File: config.mk
export PLATFORM = asap7
export DESIGN_NAME = hamming_tmr_tx
export DESIGN_NICKNAME = d
export VERILOG_FILES = /design/src/rtl/hamming_tx_pkg.sv /design/src/rtl/sync_fifo.sv /design/src/rtl/hamming_tmr_tx.sv
export SDC_FILE = /design/constraint.sdc
export NUM_CORES = 1
export LEC_CHECK = 0
export BUFFER_PORTS_ARGS = -buffer_cell BUFx2_ASAP7_75t_R
export CAP_MARGIN = 20
export CELL_PAD_IN_SITES_DETAIL_PLACEMENT = 1
export CELL_PAD_IN_SITES_GLOBAL_PLACEMENT = 1
export CORE_MARGIN = 1
export CORE_UTILIZATION = 40
export CORNER = TC
export CTS_BUF_LIST = BUFx4_ASAP7_75t_R BUFx8_ASAP7_75t_R BUFx16f_ASAP7_75t_R
export DETAILED_ROUTE_END_ITERATION = 10
export GPL_ROUTABILITY_DRIVEN = 0
export GPL_TIMING_DRIVEN = 0
export MAX_ROUTING_LAYER = M5
export PLACE_DENSITY_LB_ADDON = 0.1
export SLEW_MARGIN = 20
export SYNTH_ARGS = -nofsm -noshare
export SYNTH_HDL_FRONTEND = slang
export SYNTH_SLANG_ARGS = --single-unit
File: constraint.sdc
# times in ps, capacitances in fF
create_clock -name clk -period 320 [get_ports clk]
set_clock_uncertainty 10 [all_clocks]
set_input_delay 16 -clock clk [delete_from_list [all_inputs] [get_ports clk]]
set_output_delay 16 -clock clk [all_outputs]
set_load 2 [all_outputs]
File: src/rtl/hamming_tx_pkg.sv
// Shared types, bit positions and the Hamming(7,4) encoder
// for the TMR replica transmit path and its matching decoder.
package hamming_tx_pkg;

    localparam int N_LANES = 3;
    localparam int CW_W    = 7;

    // Codeword bit positions, shared with the decoder side
    localparam int P1_POS = 0;
    localparam int P2_POS = 1;
    localparam int D0_POS = 2;
    localparam int P4_POS = 3;
    localparam int D1_POS = 4;
    localparam int D2_POS = 5;
    localparam int D3_POS = 6;

    typedef logic [CW_W-1:0] codeword_t;

    typedef enum logic [1:0] {
        IDLE,
        ARMED,
        INJECT
    } inj_state_t;

    function automatic codeword_t hamming74_enc(input logic [3:0] d);
        codeword_t cw;
        cw         = '0;
        cw[D0_POS] = d[0];
        cw[D1_POS] = d[1];
        cw[D2_POS] = d[2];
        cw[D3_POS] = d[3];
        cw[P1_POS] = d[0] ^ d[1] ^ d[3];
        cw[P2_POS] = d[0] ^ d[2] ^ d[3];
        cw[P4_POS] = d[1] ^ d[2] ^ d[3];
        return cw;
    endfunction

endpackage

File: src/rtl/sync_fifo.sv
// Small synchronous FIFO; pointers carry one extra wrap bit
// so full and empty are distinguishable without a counter.
module sync_fifo #(
    parameter int WIDTH = 7,
    parameter int DEPTH = 2
) (
    input  logic             clk,
    input  logic             rst,
    input  logic             push,
    input  logic [WIDTH-1:0] wr_data,
    input  logic             pop,
    output logic [WIDTH-1:0] rd_data,
    output logic             full,
    output logic             empty
);

    localparam int AW = $clog2(DEPTH);

    logic [WIDTH-1:0] mem [DEPTH];
    logic [AW:0]      wr_ptr;
    logic [AW:0]      rd_ptr;

    assign empty   = (wr_ptr == rd_ptr);
    assign full    = (wr_ptr[AW] != rd_ptr[AW]) &&
                     (wr_ptr[AW-1:0] == rd_ptr[AW-1:0]);
    assign rd_data = mem[rd_ptr[AW-1:0]];

    // Storage and pointers; memory is cleared so idle lanes read zero
    always_ff @(posedge clk) begin
        if (rst) begin
            wr_ptr <= '0;
            rd_ptr <= '0;
            for (int i = 0; i < DEPTH; i++) begin
                mem[i] <= '0;
            end
        end else begin
            if (push) begin
                mem[wr_ptr[AW-1:0]] <= wr_data;
                wr_ptr              <= wr_ptr + 1'b1;
            end
            if (pop) begin
                rd_ptr <= rd_ptr + 1'b1;
            end
        end
    end

endmodule

File: src/rtl/hamming_tmr_tx.sv
// Hamming(7,4) encoder feeding three replica lanes, with a
// fault-injection sequencer that flips one bit in one lane.
module hamming_tmr_tx
    import hamming_tx_pkg::*;
#(
    parameter int DEPTH = 2,
    parameter int CNT_W = 16
) (
    input  logic             clk,
    input  logic             rst,
    input  logic             in_valid,
    output logic             in_ready,
    input  logic [3:0]       in_data,
    output logic             out_valid,
    input  logic             out_ready,
    output logic [6:0]       out_lane_a,
    output logic [6:0]       out_lane_b,
    output logic [6:0]       out_lane_c,
    input  logic             inj_arm,
    input  logic [1:0]       inj_lane,
    input  logic [2:0]       inj_bit,
    input  logic [3:0]       inj_count,
    output logic             inj_busy,
    output logic [CNT_W-1:0] words_sent
);

    inj_state_t state_q, state_d;
    logic [1:0] lane_q, lane_d;
    logic [2:0] bit_q, bit_d;
    logic [3:0] cnt_q, cnt_d;
    logic [CNT_W-1:0] sent_q;

    logic      full, empty, push, pop, stalled, arm_ok;
    codeword_t head, bit_mask;

    assign in_ready  = !full;
    assign out_valid = !empty;
    assign push      = in_valid && in_ready;
    assign pop       = out_valid && out_ready;
    assign stalled   = out_valid && !out_ready;
    assign arm_ok    = inj_arm && (inj_lane != 2'd3) &&
                       (inj_bit != 3'd7) && (inj_count != 4'd0);

    sync_fifo #(
        .WIDTH (CW_W),
        .DEPTH (DEPTH)
    ) u_fifo (
        .clk     (clk),
        .rst     (rst),
        .push    (push),
        .wr_data (hamming74_enc(in_data)),
        .pop     (pop),
        .rd_data (head),
        .full    (full),
        .empty   (empty)
    );

    assign bit_mask = codeword_t'(1) << bit_q;

    // Lane corruption only while injecting, only on the chosen lane
    always_comb begin
        out_lane_a = head;
        out_lane_b = head;
        out_lane_c = head;
        if (state_q == INJECT) begin
            unique case (lane_q)
                2'd0:    out_lane_a = head ^ bit_mask;
                2'd1:    out_lane_b = head ^ bit_mask;
                2'd2:    out_lane_c = head ^ bit_mask;
                default: ;
            endcase
        end
    end

    // Sequencer next-state, field latching and burst countdown
    always_comb begin
        state_d = state_q;
        lane_d  = lane_q;
        bit_d   = bit_q;
        cnt_d   = cnt_q;
        unique case (state_q)
            IDLE: begin
                if (arm_ok) begin
                    lane_d  = inj_lane;
                    bit_d   = inj_bit;
                    cnt_d   = inj_count;
                    state_d = ARMED;
                end
            end
            ARMED: begin
                // Never corrupt a word already being presented
                if (!stalled) begin
                    state_d = INJECT;
                end
            end
            INJECT: begin
                if (pop) begin
                    cnt_d = cnt_q - 4'd1;
                    if (cnt_q == 4'd1) begin
                        state_d = IDLE;
                    end
                end
            end
            default: state_d = IDLE;
        endcase
    end

    // Sequencer registers
    always_ff @(posedge clk) begin
        if (rst) begin
            state_q <= IDLE;
            lane_q  <= '0;
            bit_q   <= '0;
            cnt_q   <= '0;
        end else begin
            state_q <= state_d;
            lane_q  <= lane_d;
            bit_q   <= bit_d;
            cnt_q   <= cnt_d;
        end
    end

    // Saturating count of output handshakes
    always_ff @(posedge clk) begin
        if (rst) begin
            sent_q <= '0;
        end else if (pop && (sent_q != '1)) begin
            sent_q <= sent_q + CNT_W'(1);
        end
    end

    assign inj_busy   = (state_q != IDLE);
    assign words_sent = sent_q;

endmodule

==> results of run 1 <==
## what timing repair did
item / 4_1_cts / 5_1_grt
endpoints found under the hold margin: 24 / 0
pin swaps: 1 / 6
endpoints found under the setup margin: 18 / 18
hold buffers: 19 / 0
setup buffers: 2 / 3
resized for setup: 6 / 2
## state kept, by name, indices dropped and copies added, names as in the netlist, named ones only
signal / cells
lane_q: 2
bit_q: 3
words_sent: 16
u_fifo.mem: 14
u_fifo.wr_ptr: 2
u_fifo.rd_ptr: 2
state_q: 2
cnt_q: 4
## layout by cell type (no fill, tap or decap), drive strengths merged
cell type	Yosys	routed
BUF	10	98
INV	53	54
DFFHQN	46	46
XNOR2	32	32
AND2	21	21
AND3	17	17
NAND2	16	16
AO21	16	16
NOR2	14	14
AO22	14	14
OA211	13	13
OR3	10	10
OAI21	9	9
AOI21	7	7
AND4	7	7
OR4	5	5
OA21	4	4
OR2	4	4
AO32	3	3
AOI211	3	3
XOR2	2	2
NAND3	1	1
AND5	1	1
NOR3	1	1
OR5	1	1
AOI221	1	1
## cell usage after synthesis (all sizes together)
cell type / count
NAND2: 16
AND4: 7
AOI221: 1
AOI21: 7
NAND3: 1
AOI211: 3
XNOR2: 32
NOR2: 14
INV: 53
DFFHQN: 46
OR5: 1
AND5: 1
AO22: 14
AND3: 17
OR4: 5
OAI21: 9
AO32: 3
OR3: 10
OR2: 4
AO21: 16
NOR3: 1
OA21: 4
BUF: 10
OA211: 13
AND2: 21
XOR2: 2
## metal layers
| layer | vias up | GRT usage, % | wire [um] |
|---|---|---|---|
| M7 | - | - | 0 |
| M6 | 0 | - | 0 |
| M5 | 0 | 2.246 | 30 |
| M4 | 31 | 1.822 | 41 |
| M3 | 98 | 15.34 | 391 |
| M2 | 1518 | 17.28 | 360 |
| M1 | 1212 | - | - |
## path summary, 6_finish.rpt
check | slack (ps) | end | cells past startpoint | from
hold / removal | 2 | cnt_q[0]$_SDFFE_PP0P_ | 4 | inj_count[0]
hold reg to reg | 54 | words_sent[7]$_SDFFE_PP0P_ | 1 | words_sent[7]$_SDFFE_PP0P_
setup reg to reg | 21 | words_sent[2]$_SDFFE_PP0P_ | 6 | words_sent[13]$_SDFFE_PP0P_
setup / recovery | 4 | out_lane_b[3] | 7 | state_q[1]$_SDFFE_PP0P_
## through the flow
stage / TNS [ps] / total power [mW] / util [%] / hold slack (ps)
after floorplan: 0 / 0.3774 / - / 13.09
after global placement: 0 / 0.4331 / 47.59 / 35.06
after detailed placement: 0 / 0.4347 / 47.59 / 35.85
after CTS: 0 / 0.5323 / 50.18 / 1.163
after global routing: -63.98 / 0.5499 / 50.53 / 0.6895
final: 0 / 0.5301 / 50.53 / 1.843
## final cells by class
cell class	instances	area share [%]
clock buffers	7	1.480
multi-input cells	202	46.96
flip-flops and latches	46	27.79
plain buffers	10	2.024
inverters	53	4.863
repair buffers	81	12.38
well taps	72	4.349
clock inverters	1	0.1510
## power by group
group | switching, mW | internal, mW | leakage, nW
clock | 0.0562 | 0.0407 | 0.912
sequential | 0.0140 | 0.193 | 10.2
combinational | 0.105 | 0.122 | 32.2
total | 0.175 | 0.355 | 43.3
## kinds of logic after synthesis
logic type,count (synthesis),share of synthesized area [%]
and+or+nand+nor,98,22.98
DFF,46,34.21
AOI/OAI and AO/OA,70,20.68
buffers and inverters,63,8.219
xor gates and xnor gates,34,13.91
## worst register-to-register path: stages, from the launching register on
cell      delay (ps)
DFFHQNx1          64
OR4x1             51
OR5x1             61
OAI21x1           32
BUFx6f            31
OAI21x1           11
OA211x2           36
==> results.json, run 1 <==
{
  "start_util_pct": 41.04,
  "die_w_um": 11.90,
  "place_area_um2": 45.46,
  "grt.overflow.total": 0,
  "worst_slack_ps": 4.210,
  "clkSinkCount": 46,
  "drt_iter0_markers": 49,
  "drt_pass1_iterations": 3,
  "cts_buffers": 5,
  "critical_path.cell_chain": "INVx2 > NAND2x1 > BUFx6f > OR3x1 > NOR2x1 > XNOR2x2 > BUFx2",
  "synth.avg_cell_area_um2": 0.1261,
  "drive_gt1_share_pct": 45.50,
  "endpoint_kind": "output port",
  "grt_use_total_pct": 9.836,
  "worstSetupPathType": "reg -> out",
  "synth_area_leaders": "DFFHQNx1, XNOR2x2, INVx1, AND2x2, AO22x1",
  "ys_ff_latch": 46,
  "multiInputGateArea_um2": 22.67,
  "arrival_ps": 290,
  "routed_wl_um": 823,
  "io_pins": 58,
  "layout_min_cycle_time_ps": 315.8,
  "grt_pass1_wl_um": 1370,
  "syn_inst": 311,
  "ant_nets": 0,
  "area_growth_pct": 23.13,
  "antennaDiodeCount": 0,
  "drv_cap": 0,
  "vdd_drop_max_mv": 3.832,
  "cp_max_fo": 3,
  "wl_per_cell_um": 1.744,
  "final_area_um2": 48.27,
  "worstSkewPairLatency_ps": 58,
  "syn_area_um2": 39.21,
  "finalSetupViolCount": 0,
  "slew_headroom_pct": 78.80,
  "fp.dieArea_um2": 141.6,
  "hpwl_um": 620.6,
  "p_per_area_nw_per_um2": 10980,
  "dp_worst_setup_slack_ps": 24.16,
  "dp.cells": 440,
  "register_area_um2": 13.41,
  "outcome": "finished clean",
  "drc": 0,
  "num_rows": 36,
  "grt_pass1_vias": 2967,
  "htreeDepth": 2,
  "core_area_um2": 95.53,
  "cp_data_required_time_ps": 294,
  "crit_slowest_cell": "DFFHQNx1",
  "yosysTopAreaCellShare_pct": 34.21,
  "yosysWarnings": 1,
  "finalNonFillerCells": 472,
  "tightestPinTransition_ps": 67.83,
  "synthesis.nets": 329,
  "hold_violations": 0,
  "cts_buffer_depth": 2,
  "synth_cell_types": 31,
  "critPathLaunchType": "flop",
  "netlist.top_cell.by_area": "DFFHQNx1",
  "via_per_inst": 6.057,
  "cts_tree": "built",
  "fillers": 694,
  "nets": 417,
  "port_buffers": 57,
  "die_h_um": 11.90,
  "hp-class": "in -> reg",
  "ctsRootBufferMaster": "BUFx4",
  "max_stage_delay_ps": 62,
  "fmaxAchievable_ghz": 3.167,
  "slew_viol_final": 0,
  "cts.reportedPaths.clkPinSlew_ps": 26,
  "p_leak_nw": 43.33,
  "vias": 2859,
  "rsz0062_at_grt": "yes",
  "critPathTopFamily": "simple AND/OR/NAND/NOR gates",
  "path_buf_inv": 3,
  "grt_max_degree": 14,
  "ys_seq_area_share_pct": 34.21,
  "period_share_pct": 98.68
}
Power figures use the tool's default switching activity.
==> run 2, diff against run 1 <==
--- a/config.mk
+++ b/config.mk
@@ -10,7 +10,7 @@
 export CELL_PAD_IN_SITES_DETAIL_PLACEMENT = 1
 export CELL_PAD_IN_SITES_GLOBAL_PLACEMENT = 1
 export CORE_MARGIN = 1
-export CORE_UTILIZATION = 40
+export CORE_UTILIZATION = 30
 export CORNER = TC
 export CTS_BUF_LIST = BUFx4_ASAP7_75t_R BUFx8_ASAP7_75t_R BUFx16f_ASAP7_75t_R
 export DETAILED_ROUTE_END_ITERATION = 10
==> run 2 against run 1 <==
  * Global-route usage shrank 2.1 points
  * Routed wire length grew 5.0%
  * Register-to-register slack worse by 2 ps
  * Sequential power barely moved
  * Critical path depth down 1
  * Worst setup slack gained 1.6 ps
  * Total power is 0.66% lower
  * Critical path type unchanged
  * Critical endpoint is now out_lane_b[0]
  * Largest power group unchanged
  * Highest routed layer unchanged
==> results.json, run 2 (synthesis gave the netlist of run 1 again) <==
{
  "worstSkewPairLatency_ps": 59,
  "drt_iter0_markers": 78,
  "grt.overflow.total": 0,
  "hold_start": "inj_count[0]",
  "cts_tree": "built",
  "period_share_pct": 98.20,
  "grt_pass1_wl_um": 1379,
  "vdd_drop_max_mv": 2.653,
  "reg2reg_from": "words_sent[13]$_SDFFE_PP0P_",
  "dp_worst_setup_slack_ps": 23.00,
  "drive_gt1_share_pct": 45.75,
  "clkSinkCount": 46,
  "rsz0062_at_grt": "yes",
  "io_pins": 58,
  "startpoint": "state_q[1]$_SDFFE_PP0P_",
  "ant_nets": 0,
  "fin_hold_ws_ps": 1.927,
  "drc": 0,
  "grt_max_degree": 16,
  "die_h_um": 13.43,
  "wl_m4_um": 33,
  "largest_reg_flops": 16,
  "grt_pass1_vias": 2966,
  "wl_m2_um": 387,
  "finalSetupViolCount": 0,
  "power_mw": 0.5266,
  "fillers": 808,
  "hp-class": "in -> reg",
  "grt_use_total_pct": 7.770,
  "multiInputGateArea_um2": 22.67,
  "cts_buffer_depth": 2,
  "vias": 2908,
  "fmaxAchievable_ghz": 3.182,
  "worstSetupPathType": "reg -> out",
  "tightestPinTransition_ps": 70.07,
  "antennaDiodeCount": 0,
  "slew_viol_final": 0,
  "core_area_um2": 129.2,
  "slew_headroom_pct": 78.10,
  "fp.dieArea_um2": 180.4,
  "die_w_um": 13.43,
  "top_layer_used": "M5",
  "layout_min_cycle_time_ps": 314.2,
  "area_growth_pct": 24.47,
  "num_rows": 42,
  "routed_wl_um": 864,
  "hpwl_um": 656,
  "cp_max_fo": 6,
  "worst_slack_ps": 5.771,
  "port_buffers": 57,
  "dp.cells": 452,
  "nets": 417,
  "final_common_cell": "BUFx2",
  "arrival_ps": 288,
  "start_util_pct": 30.34,
  "cts_buffers": 5,
  "cts.reportedPaths.clkPinSlew_ps": 28,
  "route.m3.wl_um": 414,
  "mostFrequentLayoutCells": "BUFx2, INVx1, DFFHQNx1",
  "final_util_pct": 37.77,
  "hold_violations": 0,
  "endpoint_kind": "output port",
  "via_per_inst": 6.008,
  "ctsRootBufferMaster": "BUFx4",
  "p_leak_nw": 43.30,
  "critPathLaunchType": "flop",
  "register_area_um2": 13.43,
  "cp_data_required_time_ps": 294,
  "outcome": "finished clean",
  "drv_cap": 0,
  "htreeDepth": 2,
  "drt_pass1_iterations": 2,
  "p_per_area_nw_per_um2": 10790,
  "finalNonFillerCells": 484,
  "wl_per_cell_um": 1.785
}
==> run 2: layer usage <==
metal,track usage (%),up-vias
M1,-,1212
M2,13.74,1578
M4,1.420,29
M6,-,0
M5,1.833,0
M7,-,-
M3,11.97,89
==> run 2: area by class of cell <==
type / instances / area share (%)
clock buffer: 5 / 1.046
clock inverter: 3 / 0.8963
timing repair buffer: 81 / 12.25
tap: 84 / 5.019
sequential: 46 / 27.52
inverter: 53 / 4.810
multi-input combinational: 202 / 46.46
buffer: 10 / 2.002
==> run 2: power breakdown <==
| group | total, mW | switching (mW) | internal (mW) |
|---|---|---|---|
| combinational | 0.227 | 0.105 | 0.122 |
| sequential | 0.207 | 0.0140 | 0.193 |
| clock | 0.0931 | 0.0606 | 0.0325 |
| total | 0.527 | 0.180 | 0.347 |
==> run 2: worst paths after layout <==
check,slack (ps),depth (start not counted),end
worst min-delay path,2,4,cnt_q[0]$_SDFFE_PP0P_
worst max register to register,19,6,words_sent[3]$_SDFFE_PP0P_
worst max-delay path,6,6,out_lane_b[0]
worst min register to register,53,1,words_sent[7]$_SDFFE_PP0P_
==> run 2: what timing repair did <==
item | in CTS | in global routing
hold endpoints to repair | 24 | 0
hold buffers | 19 | 0
gates resized for setup | 6 | 3
endpoints found under the setup margin | 19 | 21
setup buffers | 3 | 2
pin swaps | 6 | 3
==> run 2: metrics by stage <==
step / cell area (um^2) / TNS [ps]
floorplan: 39.21 / 0
global placement: 45.81 / 0
detailed placement: 45.81 / 0
CTS: 48.58 / -0.2409
global route: 48.80 / -31.82
finish: 48.80 / 0
==> run 2: critical path, cell delays in order (launching register included) <==
cell      delay, ps
DFFHQNx1         61
INVx2            17
AND2x4           24
AND3x2           35
AND4x1           34
XNOR2x2          36
BUFx2            21
==> run 3, diff against run 2 <==
--- a/config.mk
+++ b/config.mk
@@ -16,7 +16,6 @@
 export DETAILED_ROUTE_END_ITERATION = 10
 export GPL_ROUTABILITY_DRIVEN = 0
 export GPL_TIMING_DRIVEN = 0
-export MAX_ROUTING_LAYER = M5
 export PLACE_DENSITY_LB_ADDON = 0.1
 export SLEW_MARGIN = 20
 export SYNTH_ARGS = -nofsm -noshare
==> constraint.sdc (replaced) <==
# times in ps, capacitances in fF
create_clock -name clk -period 330 [get_ports clk]
set_clock_uncertainty 10 [all_clocks]
set_input_delay 0 -clock clk [delete_from_list [all_inputs] [get_ports clk]]
set_output_delay 0 -clock clk [all_outputs]
set_load 2 [all_outputs]
==> run 3 against run 2 <==
  * Critical path depth up 1
  * Count of clock-buffer cells in the layout unchanged
  * Final cell count increased by 3.7%
  * Sequential power down 3%
  * Worst setup slack better by 12 ps
  * Sequential cell count unchanged
  * Sequential share of layout area is 0.59 points lower
  * Highest routed layer unchanged
  * First-iteration DRC count decreased by 13%
  * Register-to-register slack better by 10 ps
  * Core utilization is 0.82 points higher
==> results.json, run 3 (synthesis gave the netlist of run 1 again) <==
{
  "outcome": "finished clean",
  "rr_endpoint": "words_sent[2]$_SDFFE_PP0P_",
  "wl_per_cell_um": 1.757,
  "drc": 0,
  "p_sw_mw": 0.1745,
  "htreeDepth": 2,
  "max_stage_delay_ps": 59,
  "power_frac_comb_pct": 43.4,
  "antennaDiodeCount": 0,
  "vias": 2968,
  "hp-class": "in -> reg",
  "finalSetupViolCount": 0,
  "ctsRootBufferMaster": "BUFx4",
  "drt_iter0_markers": 68,
  "io_pins": 58,
  "ant_nets": 0,
  "layout_min_cycle_time_ps": 312.0,
  "slew_headroom_pct": 79.01,
  "p_per_area_nw_per_um2": 10280,
  "fmaxAchievable_ghz": 3.205,
  "critPathLaunchType": "flop",
  "crit_slowest_cell": "DFFHQNx1",
  "critical_path.cell_chain": "INVx1 > NAND2x1 > BUFx3 > OR3x1 > NOR2x1 > XNOR2x2 > BUFx2",
  "reg2reg_depth": 6,
  "routed_wl_um": 882,
  "vdd_drop_max_mv": 2.655,
  "drv_cap": 0,
  "p_leak_nw": 43.82,
  "critPathTopFamily": "simple AND/OR/NAND/NOR gates",
  "rsz0062_at_grt": "no",
  "tightestPinTransition_ps": 67.16,
  "grt_max_degree": 16,
  "num_rows": 42,
  "arrival_ps": 302,
  "largest_reg_flops": 16,
  "power_mw": 0.5127,
  "fp.dieArea_um2": 180.4,
  "hold_start": "in_data[1]",
  "mostFrequentLayoutCells": "BUFx2, INVx1, DFFHQNx1",
  "final_area_um2": 49.86,
  "core_area_um2": 129.2,
  "cts_buffer_depth": 2,
  "worstSetupPathType": "reg -> out",
  "slew_viol_final": 0,
  "via_per_inst": 5.912,
  "hpwl_um": 656,
  "cts.reportedPaths.clkPinSlew_ps": 30,
  "grt.overflow.total": 0,
  "worstHoldEndpoint": "u_fifo.mem[0][4]$_SDFFCE_PN0P_",
  "cts_buffers": 5,
  "endpoint_kind": "output port",
  "cell_internal_pwr_mw": 0.3382,
  "drive_gt1_share_pct": 46.89,
  "path_buf_inv": 3,
  "die_h_um": 13.43,
  "start_util_pct": 30.34,
  "sequentialPowerShare_pct": 39.1,
  "r2r_slack_ps": 29,
  "port_buffers": 57,
  "final.setup.tns_ps": 0,
  "hold_violations": 0,
  "period_share_pct": 94.55,
  "area_growth_pct": 27.18,
  "grt_pass1_wl_um": 1413,
  "grt_use_total_pct": 6.111,
  "final_common_cell": "BUFx2",
  "nets": 435,
  "p_clk_share_pct": 17.5,
  "sw_frac_of_total_pct": 34.03,
  "fin_hold_ws_ps": 2.874,
  "place_area_um2": 45.81,
  "worstSkewPairLatency_ps": 58,
  "reg2reg_from": "words_sent[13]$_SDFFE_PP0P_",
  "drt_pass1_iterations": 4,
  "cts_tree": "built",
  "grt_pass1_vias": 3052,
  "cp_data_required_time_ps": 320,
  "die_w_um": 13.43,
  "cp_max_fo": 10,
  "clkSinkCount": 46,
  "hold_depth": 5
}
run 3: power groups by stage:
| stage | clock network (mW) | registers (mW) | logic (mW) |
|---|---|---|---|
| finish | 0.0895 | 0.200 | 0.223 |
| global route | 0.0962 | 0.202 | 0.235 |
| CTS | 0.0926 | 0.201 | 0.226 |
| detailed placement | 0 | 0.208 | 0.215 |
| global placement | 0 | 0.208 | 0.214 |
| floorplan | 0 | 0.206 | 0.160 |
run 3: worst min-delay path: stages:
cell and delay [ps]:
BUFx2 15, BUFx2 19, BUFx2 19, AO22x1 19
BUFx2 18
run 3: what timing repair did:
action,4_1_cts,5_1_grt
pin swaps,0,1
cloned,0,0
endpoints found under the setup margin,9,6
setup buffers,1,0
hold buffers,41,0
hold endpoints to repair,38,0
resized for setup,0,2
run 3: cell type report:
cell class                 instances  area, um^2
buffer                            10      0.9185
clock buffer                       5      0.5103
clock inverter                     3      0.4374
fill                             824       79.34
inverter                          53       2.318
multi-input combinational        202       22.57
sequential                        46       13.43
tap                               84       2.449
timing repair buffer              99       7.232
run 3: worst max path at each step:
stage                                start                    endpoint  slack [ps]  cells past startpoint
2_1_floorplan  words_sent[13]$_SDFFE_PP0P_  words_sent[2]$_SDFFE_PP0P_          51                      6
3_3_place_gp   words_sent[13]$_SDFFE_PP0P_  words_sent[2]$_SDFFE_PP0P_          33                      6
3_5_place_dp   words_sent[13]$_SDFFE_PP0P_  words_sent[2]$_SDFFE_PP0P_          33                      6
4_1_cts            state_q[0]$_SDFFE_PP0P_               out_lane_a[3]           5                      6
5_1_grt            state_q[1]$_SDFFE_PP0P_               out_lane_b[6]           8                      7
6_report           state_q[1]$_SDFFE_PP0P_               out_lane_a[5]          18                      7
run 3: per-layer routing:
metal	track usage, %	wire (um)	up-vias
M7	0	0	-
M3	12.58	433	93
M1	-	-	1248
M6	0	0	0
M4	1.708	44	29
M5	1.833	28	0
M2	13.51	376	1598
run 3: metrics by stage:
step / utilization (%) / std cells / setup WS (ps)
after floorplan: - / 311 / 51.31
after global placement: 35.45 / 452 / 32.94
after detailed placement: 35.45 / 452 / 33.04
after CTS: 38.57 / 502 / 4.901
after global routing: 38.59 / 502 / 7.568
final: 38.59 / 502 / 17.99
